`src/rtl/mul_issue_sched.sv`:
```
// Issue queue for the pipelined multiply unit: captures operands from the CDB and
// issues the oldest ready uop (by ROB distance from head) over a valid/ready handshake.
package rv32i_types;
  localparam int ARCH_REG_IDX    = 4;
  localparam int PHYS_REG_IDX    = 5;
  localparam int NUM_ROB_ENTRIES = 32;
endpackage

module mul_issue_sched
  import rv32i_types::*;
#(
  parameter int NUM_ENTRIES = 4,
  parameter int XLEN        = 32
) (
  input  logic                               clk,
  input  logic                               rst,
  input  logic                               flush,
  input  logic [$clog2(NUM_ROB_ENTRIES)-1:0] rob_head,
  input  logic                               disp_valid,
  output logic                               disp_ready,
  input  logic [2:0]                         disp_sub_op,
  input  logic [PHYS_REG_IDX:0]              disp_ps1,
  input  logic [PHYS_REG_IDX:0]              disp_ps2,
  input  logic                               disp_ps1_rdy,
  input  logic                               disp_ps2_rdy,
  input  logic [XLEN-1:0]                    disp_v1,
  input  logic [XLEN-1:0]                    disp_v2,
  input  logic [ARCH_REG_IDX:0]              disp_rd,
  input  logic [PHYS_REG_IDX:0]              disp_pd,
  input  logic [$clog2(NUM_ROB_ENTRIES)-1:0] disp_rob_idx,
  input  logic                               disp_dest_we,
  input  logic                               cdb_valid,
  input  logic [PHYS_REG_IDX:0]              cdb_pd,
  input  logic [XLEN-1:0]                    cdb_value,
  output logic                               iss_valid,
  input  logic                               iss_ready,
  output logic [XLEN-1:0]                    iss_op_a,
  output logic [XLEN-1:0]                    iss_op_b,
  output logic [2:0]                         iss_sub_op,
  output logic [ARCH_REG_IDX:0]              iss_rd,
  output logic [PHYS_REG_IDX:0]              iss_pd,
  output logic [$clog2(NUM_ROB_ENTRIES)-1:0] iss_rob_idx,
  output logic                               iss_dest_we,
  output logic [$clog2(NUM_ENTRIES):0]       free_count
);

  localparam int ROB_W = $clog2(NUM_ROB_ENTRIES);
  localparam int IDX_W = $clog2(NUM_ENTRIES);
  localparam int CNT_W = IDX_W + 1;

  typedef struct packed {
    logic                    valid;
    logic [2:0]              sub_op;
    logic [PHYS_REG_IDX:0]   s1_tag;
    logic                    s1_rdy;
    logic [XLEN-1:0]         s1_val;
    logic [PHYS_REG_IDX:0]   s2_tag;
    logic                    s2_rdy;
    logic [XLEN-1:0]         s2_val;
    logic [ARCH_REG_IDX:0]   rd;
    logic [PHYS_REG_IDX:0]   pd;
    logic [ROB_W-1:0]        rob_idx;
    logic                    dest_we;
  } entry_t;

  entry_t           ent [NUM_ENTRIES];
  logic             elig [NUM_ENTRIES];
  logic [ROB_W-1:0] age [NUM_ENTRIES];

  logic [IDX_W-1:0] alloc_idx;
  logic [IDX_W-1:0] sel_idx;
  logic [ROB_W-1:0] sel_age;
  logic             sel_found;
  logic [CNT_W-1:0] free_cnt;
  logic             disp_fire;
  logic             issue_fire;
  logic             disp_s1_hit;
  logic             disp_s2_hit;

  // Free-entry count and lowest-index free slot, both from registered state only.
  always_comb begin
    free_cnt  = '0;
    alloc_idx = '0;
    for (int i = NUM_ENTRIES - 1; i >= 0; i--) begin
      if (!ent[i].valid) begin
        free_cnt  = free_cnt + CNT_W'(1);
        alloc_idx = IDX_W'(i);
      end
    end
  end

  assign free_count = free_cnt;
  assign disp_ready = (free_cnt != '0) && !flush;
  assign disp_fire  = disp_valid && disp_ready;

  // A dispatched operand that is not ready can still catch a broadcast in flight this cycle.
  assign disp_s1_hit = cdb_valid && !disp_ps1_rdy && (disp_ps1 == cdb_pd);
  assign disp_s2_hit = cdb_valid && !disp_ps2_rdy && (disp_ps2 == cdb_pd);

  // Oldest-first select; strict less-than keeps ties on the lowest index.
  always_comb begin
    sel_found = 1'b0;
    sel_idx   = '0;
    sel_age   = '0;
    for (int i = 0; i < NUM_ENTRIES; i++) begin
      if (elig[i] && (!sel_found || (age[i] < sel_age))) begin
        sel_found = 1'b1;
        sel_idx   = IDX_W'(i);
        sel_age   = age[i];
      end
    end
  end

  assign iss_valid  = sel_found && !flush;
  assign issue_fire = iss_valid && iss_ready;

  always_comb begin
    iss_op_a    = '0;
    iss_op_b    = '0;
    iss_sub_op  = '0;
    iss_rd      = '0;
    iss_pd      = '0;
    iss_rob_idx = '0;
    iss_dest_we = 1'b0;
    if (iss_valid) begin
      iss_op_a    = ent[sel_idx].s1_val;
      iss_op_b    = ent[sel_idx].s2_val;
      iss_sub_op  = ent[sel_idx].sub_op;
      iss_rd      = ent[sel_idx].rd;
      iss_pd      = ent[sel_idx].pd;
      iss_rob_idx = ent[sel_idx].rob_idx;
      iss_dest_we = ent[sel_idx].dest_we;
    end
  end

  genvar gi;
  generate
    for (gi = 0; gi < NUM_ENTRIES; gi++) begin : g_entry
      entry_t ent_reg;
      entry_t ent_next;
      logic   s1_wake;
      logic   s2_wake;

      assign s1_wake = cdb_valid && !ent_reg.s1_rdy && (ent_reg.s1_tag == cdb_pd);
      assign s2_wake = cdb_valid && !ent_reg.s2_rdy && (ent_reg.s2_tag == cdb_pd);

      always_comb begin
        ent_next = ent_reg;
        if (flush) begin
          ent_next.valid = 1'b0;
        end else if (disp_fire && (alloc_idx == IDX_W'(gi))) begin
          ent_next.valid   = 1'b1;
          ent_next.sub_op  = disp_sub_op;
          ent_next.s1_tag  = disp_ps1;
          ent_next.s1_rdy  = disp_ps1_rdy || disp_s1_hit;
          ent_next.s1_val  = disp_s1_hit ? cdb_value : disp_v1;
          ent_next.s2_tag  = disp_ps2;
          ent_next.s2_rdy  = disp_ps2_rdy || disp_s2_hit;
          ent_next.s2_val  = disp_s2_hit ? cdb_value : disp_v2;
          ent_next.rd      = disp_rd;
          ent_next.pd      = disp_pd;
          ent_next.rob_idx = disp_rob_idx;
          ent_next.dest_we = disp_dest_we;
        end else if (ent_reg.valid) begin
          if (s1_wake) begin
            ent_next.s1_rdy = 1'b1;
            ent_next.s1_val = cdb_value;
          end
          if (s2_wake) begin
            ent_next.s2_rdy = 1'b1;
            ent_next.s2_val = cdb_value;
          end
          if (issue_fire && (sel_idx == IDX_W'(gi))) begin
            ent_next.valid = 1'b0;
          end
        end
      end

      always_ff @(posedge clk) begin
        if (rst) begin
          ent_reg <= '0;
        end else begin
          ent_reg <= ent_next;
        end
      end

      assign ent[gi]  = ent_reg;
      assign elig[gi] = ent_reg.valid && ent_reg.s1_rdy && ent_reg.s2_rdy;
      assign age[gi]  = ent_reg.rob_idx - rob_head;
    end
  endgenerate

endmodule

```
`config.mk`:
```
export PLATFORM = ihp-sg13g2
export DESIGN_NAME = mul_issue_sched
export DESIGN_NICKNAME = d
export VERILOG_FILES = /design/src/rtl/mul_issue_sched.sv
export SDC_FILE = /design/constraint.sdc
export NUM_CORES = 1
export LEC_CHECK = 0
export BUFFER_PORTS_ARGS = -buffer_cell sg13g2_buf_2
export CAP_MARGIN = 10
export CORE_ASPECT_RATIO = 2
export CORE_MARGIN = 25
export CORE_UTILIZATION = 30
export DETAILED_ROUTE_END_ITERATION = 16
export HOLD_SLACK_MARGIN = 0.15
export SLEW_MARGIN = 20
export SYNTH_ARGS = -nofsm -noshare
export SYNTH_HDL_FRONTEND = slang
export SYNTH_SLANG_ARGS = --single-unit
```
`constraint.sdc`:
```
create_clock -name clk -period 5.2 [get_ports clk]
set_clock_uncertainty 0.15 [all_clocks]
set_input_delay 1.04 -clock clk [delete_from_list [all_inputs] [get_ports clk]]
set_output_delay 1.04 -clock clk [all_outputs]
set_load 0.02 [all_outputs]
```
`ihp-sg13g2_excerpts/config.mk`:
```
# Excerpt of ihp-sg13g2/config.mk
# The design's config.mk overrides what is set with ?=.
export DONT_USE_CELLS += \
sg13g2_lgcp_1 \
sg13g2_sighold \
sg13g2_slgcp_1 \
sg13g2_dfrbp_2
export MIN_ROUTING_LAYER    ?= Metal2
export MAX_ROUTING_LAYER    ?= Metal5
```
`ihp-sg13g2_excerpts/tech.lef`:
```
# Excerpt of ihp-sg13g2/lef/sg13g2_tech.lef
LAYER Metal2
  TYPE ROUTING ;
  DIRECTION VERTICAL ;
  PITCH 0.48 ;
  WIDTH 0.20 ;
END Metal2
LAYER Metal3
  TYPE ROUTING ;
  DIRECTION HORIZONTAL ;
  PITCH 0.42 ;
  WIDTH 0.20 ;
END Metal3
LAYER Metal4
  TYPE ROUTING ;
  DIRECTION VERTICAL ;
  PITCH 0.48 ;
  WIDTH 0.20 ;
END Metal4
LAYER Metal5
  TYPE ROUTING ;
  DIRECTION HORIZONTAL ;
  PITCH 0.42 ;
  WIDTH 0.20 ;
END Metal5
# Excerpt of ihp-sg13g2/lef/sg13g2_stdcell.lef
SITE CoreSite
  CLASS CORE ;
  SIZE 0.48 BY 3.78 ;
END CoreSite
```
`ihp-sg13g2_excerpts/setRC.tcl`:
```
# Excerpt of ihp-sg13g2/setRC.tcl
# Resistance in kohm and capacitance in pF, per um of wire. Final timing uses extracted values instead.
set_layer_rc -layer Metal2 -resistance 2.53519E-03 -capacitance 1.69121E-04
set_layer_rc -layer Metal3 -resistance 1.54329E-03 -capacitance 1.82832E-04
set_layer_rc -layer Metal4 -resistance 6.31424E-04 -capacitance 1.66454E-04
set_layer_rc -layer Metal5 -resistance 6.84051E-04 -capacitance 8.57431E-05
set_wire_rc -signal -resistance 2.07259E-03 -capacitance 1.73072E-04
set_wire_rc -clock -resistance 2.48603E-03 -capacitance 1.44812E-04
```
`ihp-sg13g2_excerpts/cells.lib`:
```
/* Excerpt of the cell library that the flow read, with its values unchanged. Cells: for some kinds
   of gate, the type with the most total area after synthesis (run 1). Some cells of the worst setup
   path after layout (run 1) are included. Some of that path's arcs have their delay table, with
   only the index points near the path's slews and loads. Further tables are examples, with their
   first few index points only. Everything else is left out. */
/* ihp-sg13g2/lib/sg13g2_stdcell_typ_1p20V_25C.lib */
library (sg13g2_stdcell_typ_1p20V_25C) {
  delay_model : table_lookup;
  capacitive_load_unit (1,pf);
  leakage_power_unit : "1pW";
  time_unit : "1ns";
  voltage_unit : "1V";
  nom_temperature : 25;
  nom_voltage : 1.2;
  operating_conditions (sg13g2_stdcell_typ_1p20V_25C) {
    process : 1;
    temperature : 25;
    voltage : 1.2;
  }
  lu_table_template (TIMING_DELAY_7x7ds1) {
    variable_1 : input_net_transition;
    variable_2 : total_output_net_capacitance;
  }
  power_lut_template (passive_POWER_7x1ds1) {
    variable_1 : input_transition_time;
  }
  cell (sg13g2_a21oi_1) {
    area : 9.072;
    cell_leakage_power : 114.477;
    pin (Y) {
      direction : "output";
      function : "!((A1*A2)+B1)";
      max_capacitance : 0.3;
    }
    pin (A1) {
      direction : "input";
      capacitance : 0.00301392;
    }
    pin (A2) {
      direction : "input";
      capacitance : 0.00304949;
    }
    pin (B1) {
      direction : "input";
      capacitance : 0.00287829;
    }
  }
  cell (sg13g2_and2_1) {
    area : 9.072;
    pin (X) {
      direction : "output";
      function : "(A*B)";
      max_capacitance : 0.3;
      timing () {
        related_pin : "A";
        timing_sense : positive_unate;
        timing_type : combinational;
        cell_fall (TIMING_DELAY_7x7ds1) {
          index_1 ("0.0186, 0.0966");
          index_2 ("0.001, 0.0234");
          values ( \
            "0.0563805, 0.112298", \
            "0.0899375, 0.147249" \
          );
        }
      }
    }
    pin (A) {
      direction : "input";
      capacitance : 0.00254256;
    }
    pin (B) {
      direction : "input";
      capacitance : 0.00253612;
    }
  }
  cell (sg13g2_buf_1) {
    area : 7.2576;
    pin (X) {
      direction : "output";
      function : "A";
      max_capacitance : 0.3;
      timing () {
        related_pin : "A";
        timing_sense : positive_unate;
        timing_type : combinational;
        cell_rise (TIMING_DELAY_7x7ds1) {
          index_1 ("0.0186, 0.0966, 0.174");
          index_2 ("0.0234, 0.039");
          values ( \
            "0.115315, 0.158891", \
            "0.149228, 0.192875", \
            "0.170779, 0.214343" \
          );
        }
      }
    }
    pin (A) {
      direction : "input";
      capacitance : 0.00226339;
    }
  }
  cell (sg13g2_dfrbpq_1) {
    area : 48.9888;
    cell_leakage_power : 510.516;
    pin (Q) {
      direction : "output";
      function : "IQ";
      max_capacitance : 0.3;
    }
    pin (CLK) {
      direction : "input";
      capacitance : 0.00276968;
      internal_power () {
        rise_power (passive_POWER_7x1ds1) {
          index_1 ("0.0186, 0.0966, 0.174");
          values ( \
            "0.0110468, 0.0106605, 0.0106869" \
          );
        }
      }
    }
    pin (D) {
      direction : "input";
      capacitance : 0.00141962;
    }
    pin (RESET_B) {
      direction : "input";
      capacitance : 0.00508666;
    }
    ff (IQ,IQN) {
      clear : "RESET_B'";
      clocked_on : "CLK";
      next_state : "D";
    }
  }
  cell (sg13g2_nor2_1) {
    area : 7.2576;
    cell_leakage_power : 82.9235;
    pin (Y) {
      direction : "output";
      function : "!(A+B)";
      max_capacitance : 0.3;
      timing () {
        related_pin : "A";
        timing_sense : negative_unate;
        timing_type : combinational;
        cell_fall (TIMING_DELAY_7x7ds1) {
          index_1 ("0.0186, 0.0966, 0.174, 0.3294");
          index_2 ("0.001, 0.0234");
          values ( \
            "0.025147, 0.0766595", \
            "0.0514367, 0.123247", \
            "0.0665129, 0.158645", \
            "0.0866908, 0.21205" \
          );
        }
      }
    }
    pin (A) {
      direction : "input";
      capacitance : 0.00304068;
    }
    pin (B) {
      direction : "input";
      capacitance : 0.00291906;
    }
  }
  cell (sg13g2_or4_1) {
    area : 14.5152;
    pin (X) {
      direction : "output";
      function : "(A+B+C+D)";
      max_capacitance : 0.3;
      timing () {
        related_pin : "D";
        timing_sense : positive_unate;
        timing_type : combinational;
        cell_fall (TIMING_DELAY_7x7ds1) {
          index_1 ("0.0186, 0.0966, 0.174, 0.3294");
          index_2 ("0.001, 0.0234, 0.039");
          values ( \
            "0.140717, 0.227439, 0.269335", \
            "0.166576, 0.253652, 0.295168", \
            "0.190548, 0.278023, 0.319844", \
            "0.228767, 0.317814, 0.359922" \
          );
        }
      }
    }
    pin (A) {
      direction : "input";
      capacitance : 0.00258785;
    }
    pin (B) {
      direction : "input";
      capacitance : 0.00249715;
    }
    pin (C) {
      direction : "input";
      capacitance : 0.00246439;
    }
    pin (D) {
      direction : "input";
      capacitance : 0.00238229;
    }
  }
}
```
# Cells and area after synthesis (run 1), for the excerpt's cell types

Instances and area:

| cell                          | count | area of all instances (µm²) |
|---|---|---|
| dfrbpq_1                      | 396   | 19399.6 |
| nor2_1                        | 774   | 5617.4 |
| a21oi_1                       | 505   | 4581.4 |
| buf_1                         | 304   | 2206.3 |
| and2_1                        | 86    | 780.2 |
| or4_1                         | 5     | 72.6 |
| types not in the excerpt (32) | 1271  | 14674.6 |
| total                         | 3341  | 47332.0 |

# Slew, load and delay along the final worst setup path (run 1)

Loads are pin plus wire capacitance. Wire resistance can move a delay away from a plain table lookup.

Path kind: input to output
Arrival at the input port: 1.0400 ns

Arc by arc:

| cell     | timing arc | transitions  | input wire delay (ns) | input slew (ns) | fanout | output load (pF) | cell delay (ns) | output arrival (ns) |
|---|---|---|---|---|---|---|---|---|
| buf_8    | A to X     | fall to fall | 0.0002                | 0.0004          | 4      | 0.0192           | 0.0607          | 1.1009 |
| nor2b_2  | B_N to Y   | fall to fall | 0.0004                | 0.0219          | 2      | 0.0132           | 0.0875          | 1.1888 |
| buf_1    | A to X     | fall to fall | 0.0001                | 0.0416          | 2      | 0.0176           | 0.1034          | 1.2924 |
| a21oi_1  | A2 to Y    | fall to rise | 0.0002                | 0.0627          | 2      | 0.0145           | 0.1518          | 1.4443 |
| xor2_1   | B to X     | rise to rise | 0.0002                | 0.1430          | 3      | 0.0158           | 0.2050          | 1.6496 |
| nor2_1   | A to Y     | rise to fall | 0.0001                | 0.1606          | 2      | 0.0111           | 0.1037          | 1.7534 |
| or4_1    | A to X     | fall to fall | 0.0001                | 0.0734          | 4      | 0.0243           | 0.2940          | 2.0474 |
| a22oi_1  | B2 to Y    | fall to rise | 0.0002                | 0.1065          | 2      | 0.0097           | 0.1339          | 2.1815 |
| a221oi_1 | A2 to Y    | rise to fall | 0.0001                | 0.1197          | 2      | 0.0086           | 0.1320          | 2.3136 |
| or4_1    | D to X     | fall to fall | 0.0001                | 0.1030          | 1      | 0.0050           | 0.1839          | 2.4976 |
| or4_1    | C to X     | fall to fall | 0.0000                | 0.0472          | 3      | 0.0116           | 0.2165          | 2.7142 |
| a221oi_1 | A2 to Y    | fall to rise | 0.0001                | 0.0682          | 1      | 0.0047           | 0.1706          | 2.8849 |
| o21ai_1  | A2 to Y    | rise to fall | 0.0000                | 0.1282          | 1      | 0.0040           | 0.0828          | 2.9678 |
| o21ai_1  | A1 to Y    | fall to rise | 0.0000                | 0.0461          | 2      | 0.0144           | 0.1715          | 3.1393 |
| buf_8    | A to X     | rise to rise | 0.0002                | 0.1713          | 8      | 0.1316           | 0.1666          | 3.3060 |
| buf_1    | A to X     | rise to rise | 0.0011                | 0.0813          | 6      | 0.0277           | 0.1546          | 3.4617 |
| mux2_1   | S to X     | rise to fall | 0.0002                | 0.1190          | 1      | 0.0051           | 0.1901          | 3.6520 |
| and2_1   | A to X     | fall to fall | 0.0000                | 0.0413          | 1      | 0.0185           | 0.1100          | 3.7621 |
| buf_2    | A to X     | fall to fall | 0.0005                | 0.0668          | 1      | 0.0253           | 0.1162          | 3.8788 |

Arrival time: 3.8792 ns
Required time: 4.0100 ns
Slack: 0.1308 ns

==> results.txt, run 1 <==
The flow ran to the end, and the final reports show no timing, DRC or antenna violations. The first routing iteration left 1729 violations. The run gives 0 as the remaining number of nets flagged by the antenna check after routing. TritonCTS built the clock tree. Setup repair after global routing could not meet its margin everywhere.

From bottom edge to top edge, the die measures 611.7 um. The number of pins with negative max-slew slack in the final report is 0, and the final period demand of the worst path is 5069 ps. The highest layer touched by signal routing is Metal5. Total power for the finished layout comes to 7.543 mW.

Counting the buffers created by CTS gives 59. The largest fanout of any net on the critical path was 8; the cell count of the worst reg-to-reg path was 19. The average instance area after synthesis came out at 14.17 sq um. The number of antenna diodes in the final layout is 0.

After detailed routing, the total wire length is 131800 um. At the end of routability-driven placement, the weighted congestion stood at 0.5051. Entering global routing, the biggest net connects 9 pins.

Timing would allow up to 197.3 MHz. The tools report the total leakage power as 6488 nW. For the count of final hold-check violations, the log shows 0.

The run gives 1 as the number of warnings issued by yosys. Dividing the detail-routed wire length by the instance count gives 31.72 um. 236 I/O pins were placed. The dominant cell type by area after synthesis was dfrbpq_1. The initial antenna violation count is 0. STA puts the critical path data required time at 4010 ps. In this run the number of H-tree levels came out at 3. The max-fanout violation count was 0. The core footprint is 156800 sq um. Measured along the x axis, the die boundary spans 330.9 um.

The starting density of the core was 0.3018. The via count of the first global-routing pass was 23858. In this run the critical register-to-register path is launched from ent[298]. For the total DRC errors in the routed layout, the log shows 0. The floorplan step defined a die boundary enclosing 202400 sq um. For the detailed-route via count, the log shows 25096. Sorting the synthesized cells by area gives the leading types as dfrbpq_1 41%, nor2_1 12%, a21oi_1 9.7%.

The run gives 0.3626 as the post-route core utilization. In the synthesized netlist the dominant register cell turns out to be dfrbpq_1. During placement, the flow inserted port buffers numbering 235. For the worst setup path, the data arrival time is 3880 ps. In the final routing, the length of wire on Metal2 measures 72580 um. After synthesis the cells add up to 47330 sq um.

The run gives 0.5078 as the headroom to the max-slew limit. The signed area change from the synthesized netlist to the final layout is 20.13%, and the part of the cycle the worst path needs is 0.9748. The area share of the largest cell type after synthesis was 0.4099; the maximum root-to-sink buffer count was 3. The hold path startpoint was ent[313].

Across the VDD grid, the largest voltage drop is 6437 uV. For the worst-skew pair, the clock arrives at the later sink with an insertion delay of 310 ps. Synthesis produced 3341 cells.

The ratio of cells with drive above 1 in the final layout came out at 0.1003. The net count reported at finish came out at 4298. The post-synthesis sequential element count was 396; the average via count per standard cell was 6.038.

The floorplan has 148 rows. Summed over all layers, the global routing overflow is 0. The worst setup path startpoint was rob_head[0]. The wire length of the first global-routing pass came out at 189100 um.

STA classifies the critical path startpoint as an input port. Setup total negative slack on the finished layout was measured at 0 ps. Once detailed placement completed, the half-perimeter wirelength came to 104600 um. Setup violations remaining at the end of the flow were counted as 0. The smallest hold slack came out at 145.7 ps. Detailed routing placed a total of 51850 um of wire on Metal3. The most instantiated library cell after synthesis was nor2_1.

Detailed routing placed a total of 7373 um of wire on Metal4. The worst setup path is captured at a primary output. The min-delay analysis places its worst path in the category reg2reg.

Max-cap violations in this run came to 0. The clock slew at the register clock pins of the worst setup and hold paths is 30 ps, and the global-route usage over all layers is 0.08325. By count the netlist is led by 774 x nor2_1, 505 x a21oi_1, 396 x dfrbpq_1. The portion of the post-synthesis area used by sequential elements was 0.4099.

The synthesized netlist contains 38 unique library cells. CTS saw 396 sinks. CTS placed an instance of buf_16 at the clock tree root.

For the pin with the worst max-slew slack, the measured transition is 1234 ps. The worst hold path passes through 2 cells. The power density over the cells was 132.7 nW/um^2. The setup path with the least slack is of type in2out. Well-tap cell count: 0.

Before antenna repair, the detailed router went through 5 iterations. The flip-flop count of the largest register after layout was 396.
logic make-up (layout without fill, tap and decap cells):
group / Yosys count / after routing / share of synthesized area
buffers and inverters: 378 / 798 / 0.07326
flip-flops: 396 / 396 / 0.4099
other: 1 / 396 / 0.0001533
AO/OA/AOI/OAI: 576 / 576 / 0.1133
XOR/XNOR: 91 / 91 / 0.02791
multiplexers: 245 / 245 / 0.09392
AND/OR/NAND/NOR: 1654 / 1654 / 0.2816
metrics by stage:
| step | setup WS (ps) | instance area, sq um | instances |
|---|---|---|---|
| floorplan | 533.7 | 50200 | 3736 |
| global placement | 10.26 | 52610 | 4042 |
| detailed placement | -38.78 | 52610 | 4042 |
| CTS | 4.545 | 55670 | 4114 |
| global route | -93.57 | 56860 | 4156 |
| finish | 130.8 | 56860 | 4156 |
placed cells by master, fill, tap and decap left out, types with 44 or more instances in the layout:
master | synthesis | routed
xor2_1 | 47 | 47
mux2_1 | 245 | 245
buf_8 | 21 | 53
nor2b_1 | 50 | 48
xnor2_1 | 44 | 44
buf_1 | 304 | 399
nor3_1 | 330 | 326
and2_1 | 86 | 76
nor2_1 | 774 | 773
buf_2 | 16 | 241
dfrbpq_1 | 396 | 396
nand2_1 | 291 | 290
buf_16 | 8 | 75
tiehi | 1 | 396
a21oi_1 | 505 | 502
final timing paths:
check | end | slack, ps
setup reg to reg | ent[395] | 2030
setup / recovery | iss_op_b[0] | 130
hold reg to reg | ent[313] | 150
hold / removal | ent[313] | 150
critical path, cell delays in order:
cell,delay (ps)
buf_8,60
nor2b_2,90
buf_1,100
a21oi_1,150
xor2_1,210
nor2_1,100
or4_1,290
a22oi_1,130
a221oi_1,130
or4_1,180
or4_1,220
a221oi_1,170
o21ai_1,80
o21ai_1,170
buf_8,170
buf_1,150
mux2_1,190
and2_1,110
buf_2,120
area by class of cell:
type                    instances  area (sq um)
multi-input cells            2566         24570
fillers                     10289         99960
flip-flops and latches        396         19400
clock buffers                  65          2948
clock inverters                 1         10.89
tie cells                     396          2874
inverters                      18         97.98
repair buffers                714          6956
report_power, final:
group          internal, mW  switching (mW)
Clock                  1.82            1.02
Combinational         0.188           0.298
Sequential             4.19          0.0187
Total                  6.20            1.34
routing by layer:
metal,vias to the layer above,track usage
Metal5,-,0
Metal3,833,0.1167
Metal1,12722,-
Metal4,8,0.004423
Metal2,11533,0.2225
what timing repair did:
| action | in CTS | in global routing |
|---|---|---|
| pin swaps | 0 | 37 |
| endpoints found under the hold margin | 6 | 0 |
| gates cloned | 0 | 0 |
| endpoints found under the setup margin | 4 | 84 |
| gates resized for setup | 1 | 101 |
| setup buffers | 0 | 42 |
| hold buffers | 6 | 0 |
(Power assumes the default switching activity.)
==> run 2: changes to the inputs <==
--- a/config.mk
+++ b/config.mk
@@ -7,11 +7,11 @@
 export LEC_CHECK = 0
 export BUFFER_PORTS_ARGS = -buffer_cell sg13g2_buf_2
 export CAP_MARGIN = 10
-export CORE_ASPECT_RATIO = 2
 export CORE_MARGIN = 25
 export CORE_UTILIZATION = 30
 export DETAILED_ROUTE_END_ITERATION = 16
 export HOLD_SLACK_MARGIN = 0.15
+export SKIP_CTS_REPAIR_TIMING = 1
 export SLEW_MARGIN = 20
 export SYNTH_ARGS = -nofsm -noshare
 export SYNTH_HDL_FRONTEND = slang
==> results.txt, run 2 (same netlist as run 1, synthesis figures left out) <==
The run finished with clean final reports. Walking the worst path, the cells encountered are buf_16 > nor2b_2 > a221oi_1 > buf_2 > o21ai_1 > buf_2 > and3_2 > nor3_2 > or3_2 > a221oi_1 > nor3_1 > or4_1 > a221oi_1 > o21ai_1 > o21ai_1 > buf_8 > buf_16 > buf_16 > buf_1 > mux2_1 > and2_1 > buf_2. CTS placed an instance of buf_16 at the clock tree root. The worst setup path is captured at a primary output. Summed over all nets, the switching power comes to 1.281 mW. The smallest hold slack was 144.3 ps; the starting density of the core was 0.3037. For the count of final hold-check violations, the log shows 0.

The region available for standard cell placement spans 155900 sq um. The initial antenna violation count was 0; the routed length on Metal2 was 63170 um. Counting the buffers created by CTS gives 59.

Class of the worst hold path: reg2reg. The run gives 4138 um as the sum of Metal4 wire segment lengths after detailed routing. The net count reported at finish is 4277. Data on the critical path arrives at its endpoint at 3880 ps. In the layout the commonest cells are 774 x nor2_1, 500 x a21oi_1, 396 x dfrbpq_1, 396 x tiehi, 385 x buf_1.

Clock slew at the register clock pins of the worst setup and hold paths: 20 ps. Counting every sink on the clock net gives 396. Static timing analysis puts the maximum clock frequency at 197.3 MHz.

STA classifies the critical path startpoint as an input port. The slack of the worst reg-to-reg path is 2050 ps. The via count of the first global-routing pass was 24744.

The fraction of power spent switching nets works out to 0.1712. The buffer and inverter count on the worst path came out at 8. The ratio of cells with drive above 1 in the final layout works out to 0.1006. The tools report the headroom to the max-slew limit as 0.4993. Summed over all cells, the static leakage comes to 6468 nW. The register with the most flip-flops in the layout has 396 of them. The max-fanout violation count is 0.

The number of antenna diodes in the final layout is 0. The first detailed-routing pass took 5 iterations. The run gives 0.373 as the share of total power in the clock network. The cell family contributing the most delay on the critical path is simple AND/OR/NAND/NOR gates.

The pin slew with the least headroom to its limit was 1256 ps; the detailed-route via count was 24400. Cell internal power was estimated by the tool at 6.195 mW. For the worst setup path, the data required time is 4010 ps. Setup repair after global routing could not meet its margin everywhere. In this run the remaining antenna-violating nets after routing total 0. Input and output buffers added on the ports amount to 235. The logs give 0.002395 for the Metal4 track utilization from global routing and 0.07750 for the global-route usage over all layers. Clock latency reported for the late side of the worst-skew pair: 290 ps.

On the worst path, the slowest cell contributes a delay of 240 ps. The maximum vdd ir drop is 2579 uV, and the wire length on Metal3 is 56060 um. Compared with the post-synthesis result, the final layout area differs by 19.01%. The routed design has 123400 um of wire. In this run the deepest clock path goes through 3 buffers. The floorplan has 104 rows. Setup violations remaining at the end of the flow were counted as 0. The tools report the cell area reported after detailed placement as 52380 sq um.

The tools report the number of pins with negative max-slew slack in the final report as 0. TritonCTS built the clock tree. The fraction of power consumed by sequential logic came out at 0.563. The run gives 9 as the largest net degree at the start of global routing. The largest fanout of any net on the critical path is 8, and the cell area after layout is 56330 sq um.

From bottom edge to top edge, the die measures 447.2 um. The H-tree generated during clock tree synthesis spans 3 levels. The detailed router finished its first iteration with 1309 violations.

The floorplan step set the die width to 447.2 um. For the Metal3 track utilization from global routing, the log shows 0.1282. Routability-driven placement finished with a final weighted congestion of 0.5084. For the finished layout, the period the worst path requires is 5067 ps. Dividing total power by cell area gives a power density of 132.8 nW/um^2. The design received a total of 0 well taps at floorplan.

The logs give 0 for the total DRC errors in the routed layout and 98730 um for the HPWL reported at the end of detailed placement. Dividing the detail-routed wire length by the instance count gives 29.83 um. The Metal2 track utilization from global routing was 0.1847; the total grt overflow was 0. Dividing the detail-routed via count by the number of cells gives 5.899.

The combinational share of power is 0.064. For this design, the slowest cell found on the critical path is or3_2. The count of max-cap constraint violations is 0. By startpoint and endpoint, the worst setup path is classified as in2out. Leaving out fill and tap cells, the most frequent cell in the layout is nor2_1.

Metal2 is the most crowded layer. The die covers 200000 sq um. The part of the cycle the worst path needs was 0.9745. The wire length of the first global-routing pass was 182500 um. 236 I/O pins were placed.
-- run 2: worst reg2reg max path, stage by stage, from the launching register on --
cell	delay, ps
dfrbpq_1	230
nand3_1	350
buf_1	200
nor2_1	80
o21ai_1	80
a22oi_1	140
nor4_2	110
or3_2	220
a221oi_1	240
nor3_1	80
or4_1	240
a221oi_1	180
o21ai_1	90
o21ai_1	130
buf_8	150
buf_16	90
buf_16	70
nand4_1	100
nor2b_1	100
-- run 2: final timing paths --
kind	startpoint	depth (start not counted)	endpoint
max	rob_head[0]	22	iss_rd[0]
min	ent[12]	2	ent[12]
min reg2reg	ent[12]	2	ent[12]
max reg2reg	ent[385]	18	ent[395]
-- run 2: metal layers --
| metal | part of all wire | up-vias |
|---|---|---|
| Metal5 | 0.00011 | - |
| Metal4 | 0.034 | 4 |
| Metal3 | 0.45 | 527 |
| Metal2 | 0.51 | 11206 |
| Metal1 | - | 12663 |
-- run 2: area by class of cell --
| class | count | area, sq um |
|---|---|---|
| Timing Repair Buffer | 693 | 6421 |
| Tie cell | 396 | 2874 |
| Sequential cell | 396 | 19400 |
| Multi-Input combinational cell | 2566 | 24580 |
| Inverter | 18 | 97.98 |
| Clock buffer | 65 | 2948 |
| Clock inverter | 2 | 14.52 |
| Fill cell | 10153 | 99530 |
-- run 2: power by group through the flow --
stage | combinational (mW) | clock, mW | sequential (mW)
after floorplan | 0.318 | 0 | 4.24
after global placement | 0.456 | 0 | 4.25
after detailed placement | 0.459 | 0 | 4.25
after CTS | 0.461 | 2.81 | 4.21
after global routing | 0.528 | 2.92 | 4.21
final | 0.477 | 2.79 | 4.21
-- run 2: through the flow --
stage,setup TNS [ps],setup WS [ps],std cells,util,power [mW]
global route,-4180,-89.66,4136,0.3614,7.665
detailed placement,-7522,-268.7,4041,0.3361,4.706
floorplan,0,533.7,3736,-,4.558
global placement,0,28.02,4039,0.3360,4.702
finish,0,132.7,4136,0.3614,7.483
CTS,-8519,-290.8,4108,0.3551,7.486
